[src/rtl/fs_pkg.sv]
// rtl/fs_pkg.sv - shared entry type and constants for the forwarding scoreboard
package fs_pkg;
  // Widest channel tag an entry can hold; covers NREG up to 256.
  localparam int FS_TAG_MAX = 8;
  localparam logic [FS_TAG_MAX-1:0] CH_NONE = '0;

  typedef struct packed {
    logic                  valid;
    logic [FS_TAG_MAX-1:0] dst;
    logic                  late;
  } fs_entry_t;

  localparam fs_entry_t ENTRY_BUBBLE = '{valid: 1'b0, dst: CH_NONE, late: 1'b0};
endpackage

[src/rtl/fs_src_select.sv]
// rtl/fs_src_select.sv - youngest-match search and readiness check for one source operand
module fs_src_select
  import fs_pkg::*;
#(
  parameter int XLEN     = 32,
  parameter int NREG     = 16,
  parameter int NSTAGE   = 3,
  parameter int LATE_STG = 1,
  localparam int TAG_W   = $clog2(NREG)
) (
  input  fs_entry_t [NSTAGE-1:0]      entries,
  input  logic [TAG_W-1:0]            src_ch,
  input  logic [NSTAGE*XLEN-1:0]      stg_data,
  input  logic [NREG-1:0]             fwd_block,
  output logic                        hit,
  output logic                        ready,
  output logic [XLEN-1:0]             fwd_data
);

  logic blocked;

  always_comb begin
    hit      = 1'b0;
    ready    = 1'b0;
    fwd_data = '0;
    blocked  = (src_ch == '0) || fwd_block[src_ch];
    // Walk oldest to youngest so the lowest stage index wins.
    for (int k = NSTAGE - 1; k >= 0; k--) begin
      if (!blocked && entries[k].valid && entries[k].dst == FS_TAG_MAX'(src_ch)) begin
        hit      = 1'b1;
        ready    = !entries[k].late || (k >= LATE_STG);
        fwd_data = stg_data[k*XLEN +: XLEN];
      end
    end
  end

endmodule

[src/rtl/forward_scoreboard.sv]
// rtl/forward_scoreboard.sv - in-flight destination tracker with operand forwarding and load-use stall
module forward_scoreboard
  import fs_pkg::*;
#(
  parameter int XLEN     = 32,
  parameter int NREG     = 16,
  parameter int NSTAGE   = 3,
  parameter int NSRC     = 2,
  parameter int LATE_STG = 1,
  localparam int TAG_W   = $clog2(NREG)
) (
  input  logic                     clk,
  input  logic                     rst_n,
  input  logic                     issue_valid,
  input  logic [TAG_W-1:0]         issue_dst,
  input  logic                     issue_late,
  output logic                     issue_ready,
  input  logic [NSRC*TAG_W-1:0]    src_ch,
  input  logic [NSRC*XLEN-1:0]     src_reg_data,
  output logic [NSRC*XLEN-1:0]     src_data,
  input  logic [NSTAGE*XLEN-1:0]   stg_data,
  input  logic [NREG-1:0]          fwd_block,
  input  logic                     flush,
  output logic [15:0]              stall_cnt
);

  fs_entry_t [NSTAGE-1:0]  pipe;
  logic [NSRC-1:0]         hit;
  logic [NSRC-1:0]         rdy;
  logic [NSRC*XLEN-1:0]    fwd;

  for (genvar s = 0; s < NSRC; s++) begin : g_src
    fs_src_select #(
      .XLEN     (XLEN),
      .NREG     (NREG),
      .NSTAGE   (NSTAGE),
      .LATE_STG (LATE_STG)
    ) u_sel (
      .entries   (pipe),
      .src_ch    (src_ch[s*TAG_W +: TAG_W]),
      .stg_data  (stg_data),
      .fwd_block (fwd_block),
      .hit       (hit[s]),
      .ready     (rdy[s]),
      .fwd_data  (fwd[s*XLEN +: XLEN])
    );
  end

  assign issue_ready = !(issue_valid && |(hit & ~rdy));

  // A stalled issue sees plain register-file data on every source.
  always_comb begin
    src_data = src_reg_data;
    for (int s = 0; s < NSRC; s++) begin
      if (issue_ready && hit[s] && rdy[s])
        src_data[s*XLEN +: XLEN] = fwd[s*XLEN +: XLEN];
    end
  end

  always_ff @(posedge clk or negedge rst_n) begin
    if (!rst_n) begin
      for (int k = 0; k < NSTAGE; k++) pipe[k] <= ENTRY_BUBBLE;
      stall_cnt <= '0;
    end else begin
      if (flush || !(issue_valid && issue_ready))
        pipe[0] <= ENTRY_BUBBLE;
      else
        pipe[0] <= '{valid: 1'b1, dst: FS_TAG_MAX'(issue_dst), late: issue_late};
      for (int k = 1; k < NSTAGE; k++)
        pipe[k] <= flush ? ENTRY_BUBBLE : pipe[k-1];
      if (issue_valid && !issue_ready && !flush && stall_cnt != 16'hFFFF)
        stall_cnt <= stall_cnt + 16'd1;
    end
  end

endmodule

[config.mk]
export PLATFORM = asap7
export DESIGN_NAME = forward_scoreboard
export DESIGN_NICKNAME = d
export VERILOG_FILES = /design/src/rtl/fs_pkg.sv /design/src/rtl/fs_src_select.sv /design/src/rtl/forward_scoreboard.sv
export SDC_FILE = /design/constraint.sdc
export NUM_CORES = 1
export LEC_CHECK = 0
export BUFFER_PORTS_ARGS = -buffer_cell BUFx2_ASAP7_75t_R
export CORE_ASPECT_RATIO = 1.75
export CORE_MARGIN = 1
export CORE_UTILIZATION = 47
export CORNER = BC
export CTS_CLUSTER_SIZE = 40
export DETAILED_ROUTE_END_ITERATION = 7
export GPL_TIMING_DRIVEN = 0
export PLACE_DENSITY = 0.88
export SYNTH_ARGS = -nofsm -noshare
export SYNTH_HDL_FRONTEND = slang
export SYNTH_SLANG_ARGS = --single-unit
[constraint.sdc]
# times in ps, capacitances in fF
create_clock -name clk -period 370 [get_ports clk]
set_input_delay 37 -clock clk [delete_from_list [all_inputs] [get_ports clk]]
set_output_delay 37 -clock clk [all_outputs]
set_load 2 [all_outputs]
==> results of run 1 <==
[flip-flops by register name (all words and copies together), names as in the netlist]
register	flops
pipe	16
stall_cnt	16
[worst reg2reg max path: cells and delay by family, from the launching register on]
family,cells,stage delay [ps]
and+or+nand+nor,6,228
DFF,1,52
xor gates and xnor gates,1,21
[routing by layer]
layer  vias to the layer above  part of all wire  GRT usage
M6                           0                 0          0
M4                         198              0.14     0.0380
M7                           -                 0          0
M1                        2533                 -          -
M2                        3298              0.25      0.233
M5                           0              0.10     0.0800
M3                         648              0.50      0.286
[path summary, 6_finish.rpt]
check | startpoint | endpoint | slack (ps)
worst max-delay path | pipe[4] | src_data[4] | 8
worst min-delay path | issue_late | pipe[0] | 4
worst max register to register | stall_cnt[1] | stall_cnt[4] | 56
worst min register to register | pipe[19] | pipe[29] | 40
max in group asynchronous | rst_n | stall_cnt[10] | 336
min in group asynchronous | rst_n | pipe[1] | 10
[area by class of cell]
cell class	count	area, sq um
multi-input cells	386	43.7
fillers	734	41.3
repair buffers	269	19.6
flip-flops and latches	32	12.1
plain buffers	52	4.37
well taps	110	3.21
inverters	38	1.66
tie cells	32	1.40
clock buffers	7	0.816
clock inverters	1	0.0729
[cell families after synthesis]
family | synth area share
AOI/OAI and AO/OA | 0.418
and+or+nand+nor | 0.189
buffers and inverters | 0.0975
xor gates and xnor gates | 0.0985
DFF | 0.196
other | 0.000707
[synth_stat cells]
library cell / number
AO33x2: 1
NAND3x1: 1
AND4x1: 4
OR4x1: 8
INVx1: 38
OR3x1: 43
AO21x2: 30
NAND2x1: 19
AOI21x1: 1
AND5x1: 1
OA211x2: 43
DFFASRHQNx1: 32
XNOR2x2: 34
TIEHIx1: 1
AO21x1: 39
OR2x2: 2
AND2x2: 8
AO221x1: 65
OA31x2: 1
BUFx6f: 7
OAI21x1: 3
OA21x2: 38
NOR2x1: 19
OR5x1: 12
AND3x1: 8
AND2x4: 1
BUFx3: 5
AOI221x1: 1
BUFx2: 40
XOR2x2: 4
[metrics by stage]
| stage | hold slack (ps) | instance area (sq um) |
|---|---|---|
| after detailed placement | 39.8 | 86.1 |
| after global placement | 38.2 | 86.1 |
| after CTS | 3.59 | 87.0 |
| final | 4.11 | 87.0 |
| after global routing | 2.12 | 87.0 |
| after floorplan | 20.1 | 63.2 |
[power by group through the flow]
stage          sequential, mW  clock (mW)  combinational (mW)
5_1_grt                0.0896       0.105               0.180
2_1_floorplan          0.0913           0              0.0918
3_3_place_gp           0.0916           0               0.171
4_1_cts                0.0895       0.101               0.174
3_5_place_dp           0.0918           0               0.174
6_report               0.0895       0.100               0.174
==> flow_summary.json, run 1 <==
{
  "gp_congestion": 0.618,
  "grt_pass1_wl_mm": 3.16,
  "pre_cts_slack_ps": 24.4,
  "criticalPathCategory": "reg -> out",
  "syn_to_final_growth_pct": 40.5,
  "worstPathCellList": "XNOR2x2 > OR5x1 > BUFx2 > OR4x1 > OA211x2 > BUFx6f > OA211x2 > AO21x2 > BUFx2",
  "yosysTopAreaCell": "DFFASRHQNx1",
  "worst_ep_required_time_ps": 333,
  "routedWlPerCell_um": 2.25,
  "critPathBufInv": 3,
  "gr-usage-all-layers": 0.132,
  "final_cells": 927,
  "max_freq_ghz": 2.76,
  "hold_path.class": "in -> reg",
  "rsz0062_at_grt": "no",
  "pin_count": 274,
  "nets": 1009,
  "synth_area_leaders": "DFFASRHQNx1 (20%), AO221x1 (15%), XNOR2x2 (8.8%)",
  "grt_pass1_vias": 6705,
  "cp_top_family": "compound AO/OA/AOI/OAI gates",
  "vias": 6677,
  "cts_buffer_depth": 2,
  "cp_max_fo": 10,
  "die_h_um": 17.2,
  "setup_viol": 0,
  "arrival_ps": 325,
  "ys_types": 30,
  "drv_cap": 0,
  "synth_area_sq_um": 61.9,
  "final_common_cell": "BUFx2",
  "crit_slowest_cell": "DFFASRHQNx1",
  "drc": 0,
  "cts.sinks": 32,
  "clock_latency_ps": 41,
  "cts_max_level": 2,
  "hold_buffers": 0,
  "synth_top_area_frac": 0.196,
  "drt_iter0_drc": 351,
  "cp-start-kind": "register",
  "power.switching_uw": 124,
  "finalSetupTns_ps": 0,
  "synth_seq_cells": 32,
  "internal_power_uw": 240,
  "drv_slew": 0,
  "port_buffers": 269,
  "finalCriticalPeriod_ps": 362,
  "vias_per_cell": 7.20,
  "wirelength_mm": 2.09,
  "overflow": 0,
  "final_util": 0.678,
  "grt_max_degree": 33,
  "postCtsResizedCells": 0,
  "pwr-share-seq": 0.246,
  "final_layout_size_suffix_gt1_frac": 0.601,
  "firstDrtPassIters": 4,
  "dr_wl_m3_mm": 1.04,
  "max-vdd-ir-drop_mv": 1.50,
  "core_area_sq_um": 128,
  "die_area_sq_um": 183,
  "status": "finished clean",
  "diodes": 0,
  "dp_hpwl_mm": 1.78,
  "max_stage_delay_ps": 51,
  "post-place-cells": 919,
  "clock-root-buffer": "BUFx4",
  "hold_violations": 0,
  "final_cell_mix": "BUFx2 (310), AO221x1 (65), OA211x2 (43), OR3x1 (43), AO21x1 (39)",
  "end_kind": "output pin",
  "final_antenna_net_count": 0,
  "clk_pin_slew_worst_paths_ps": 15,
  "final.setup.worst_slack_ps": 8.04,
  "rows": 55,
  "cp_num_cells": 9,
  "comb_power_share": 0.479,
  "dieWidth_um": 10.7,
  "syn_avg_cell_area_sq_um": 0.122,
  "m2_length_um": 529,
  "slew_headroom": 0.681,
  "yosys_warnings": 1,
  "tightest_slew_ps": 102,
  "reg2regPathDepth": 7,
  "skew_ps": 2.60,
  "synthCells": 509,
  "cellPowerDensity_mw_per_mm2": 4180,
  "worstHoldPathCells": 2,
  "start_util": 0.482,
  "cts_buffers": 5,
  "p_leak_nw": 53.2,
  "wl_m4_um": 297,
  "synth-seq-area-share": 0.196,
  "post_cts.repair.setup_buffers": 0,
  "p_total_uw": 364,
  "p_clk_frac": 0.275,
  "cts_tree": "built",
  "swShare": 0.341,
  "timing.final.crit_share": 0.978
}
(Power assumes the default switching activity.)
==> inputs of run 2 (changes only) <==
- BUFFER_PORTS_ARGS: -buffer_cell BUFx2_ASAP7_75t_R -> -buffer_cell BUFx4_ASAP7_75t_R
- PLACE_DENSITY: 0.88 -> 0.83
==> run 2 against run 1 <==
Net effect:
- largest cell class unchanged
- routed wire length rose by 5.0%
- utilization rose by 6.6 points
- non-clock buffer count rose by 6
- final cell count rose by 0.65%
- critical path depth did not move
- global-route usage rose by 0.65 points
- sequential share of layout area fell by 1.2 points
- clock-buffer cell count fell by 1
- worst setup slack got worse by 0.46 ps
- critical endpoint is now src_data[1]
- power rose by 10%
- clock power barely moved
- final area rose by 9.7%
==> flow_summary.json, run 2 (synthesized netlist as in run 1, its figures left out) <==
{
  "critPathBufInv": 3,
  "diodes": 0,
  "die_h_um": 17.2,
  "max_stage_delay_ps": 49,
  "grt_pass1_wl_mm": 3.27,
  "port_buffers": 269,
  "final_cell_mix": "BUFx4 (274), AO221x1 (65), OA211x2 (43), OR3x1 (43)",
  "tightest_slew_ps": 61.1,
  "r2r_setup_slack_ps": 52,
  "cts.sinks": 32,
  "worst_ep_required_time_ps": 333,
  "drv_cap": 0,
  "drt_iter0_drc": 265,
  "worstPathCellList": "XNOR2x2 > OR5x1 > BUFx6f > OR4x1 > OA211x2 > BUFx6f > OA211x2 > AO21x2 > BUFx4",
  "clk_pin_slew_worst_paths_ps": 16,
  "status": "finished clean",
  "grt_max_degree": 33,
  "finalCriticalPeriod_ps": 362,
  "crit_slowest_cell": "DFFASRHQNx1",
  "max_freq_ghz": 2.76,
  "holdWs_ps": 3.25,
  "rsz0062_at_grt": "no",
  "cts_tree": "built",
  "rows": 55,
  "overflow": 0,
  "end_kind": "output pin",
  "postPlaceCellArea_sq_um": 93.9,
  "grt_pass1_vias": 6513,
  "dp_hpwl_mm": 1.87,
  "multi_input_area_sq_um": 43.7,
  "cp-start-kind": "register",
  "firstDrtPassIters": 4,
  "gr-usage-all-layers": 0.138,
  "cts_buffers": 5,
  "rr_startpoint": "stall_cnt[1]",
  "hold_violations": 0,
  "skew_ps": 2.35,
  "cp_top_family": "compound AO/OA/AOI/OAI gates",
  "cellPowerDensity_mw_per_mm2": 4190,
  "vias": 6764,
  "start_util": 0.482,
  "final_common_cell": "BUFx4",
  "arrival_ps": 325,
  "syn_to_final_growth_pct": 54.1,
  "dieWidth_um": 10.7,
  "core_area_sq_um": 128,
  "max-vdd-ir-drop_mv": 1.43,
  "gp_congestion": 0.583,
  "cts_buffer_depth": 2,
  "die_area_sq_um": 183,
  "clock_latency_ps": 41,
  "design_area_sq_um": 95.4,
  "p_leak_nw": 63.4,
  "final_layout_size_suffix_gt1_frac": 0.604,
  "nets": 1015,
  "finalSetupTns_ps": 0,
  "cp-startpoint": "pipe[4]",
  "slew_headroom": 0.809,
  "fillers": 675,
  "clock-root-buffer": "BUFx4",
  "routedWlPerCell_um": 2.35,
  "final_antenna_net_count": 0,
  "cts_max_level": 2,
  "vias_per_cell": 7.25,
  "reg_top3": "pipe x16, stall_cnt x16",
  "wirelength_mm": 2.19,
  "timing.final.crit_share": 0.979,
  "seqCellArea_sq_um": 12.1,
  "drc": 0,
  "drv_slew": 0,
  "hold_path.class": "in -> async",
  "criticalPathCategory": "reg -> out",
  "setup_viol": 0,
  "cp_max_fo": 10,
  "pin_count": 274
}
==> run 2: cell types whose count changed in the layout (fill, tap and decap cells not counted) <==
cell	previous run	this run
BUFx2	310	39
BUFx4	5	274
BUFx6f	7	8
BUFx8	0	1
BUFx3	5	11
BUFx12	1	0
INVx4	0	2
INVx3	1	0
==> run 2: final cells by class <==
type	count	area share
multi-input combinational	386	0.458
timing repair buffer	275	0.293
sequential	32	0.127
buffer	52	0.0466
tap	110	0.0336
inverter	38	0.0174
tie	32	0.0147
clock buffer	6	0.00719
clock inverter	2	0.00183
==> run 2: worst register-to-register path, stage delays in order (launching register included) <==
cell and delay, ps:
DFFASRHQNx1 53, OR5x1 45, OR5x1 48, OR5x1 44, OR4x1 37, INVx1 22
OR5x1 22, OR3x1 13, XNOR2x2 21
==> run 2: per-layer routing <==
| layer | share of wire | routed length [um] | track usage | vias up |
|---|---|---|---|---|
| M7 | 0 | 0 | 0 | - |
| M6 | 0 | 0 | 0 | 0 |
| M5 | 0.080 | 175 | 0.0668 | 4 |
| M4 | 0.13 | 283 | 0.0368 | 179 |
| M3 | 0.51 | 1110 | 0.307 | 598 |
| M2 | 0.28 | 620 | 0.256 | 3438 |
| M1 | - | - | - | 2545 |
==> run 2: report_power, final <==
group	internal, mW	total (mW)	leakage [nW]	switching (mW)
registers	0.0864	0.0890	3.46	0.00260
clock network	0.0477	0.0966	0.663	0.0489
logic	0.137	0.214	59.3	0.0771
==> run 2: final timing paths <==
| kind | end | cells past startpoint |
|---|---|---|
| max | src_data[1] | 9 |
| min | pipe[1] | 1 |
| max reg2reg | stall_cnt[12] | 8 |
| min reg2reg | stall_cnt[15] | 1 |
| max in group asynchronous | stall_cnt[4] | 1 |
| min in group clk | pipe[2] | 2 |
==> run 2: stage by stage <==
stage	worst slack, ps	power (mW)	utilization	cells
finish	7.59	0.400	0.743	933
global route	0.0701	0.410	0.743	933
floorplan	68.1	0.183	-	540
global placement	18.6	0.301	0.732	919
CTS	0.231	0.398	0.739	927
detailed placement	18.4	0.304	0.732	919
==> run 2: what timing repair did <==
action,CTS,global route
gates resized for setup,0,2
setup buffers,0,6
endpoints found under the setup margin,0,60
hold buffers,0,0
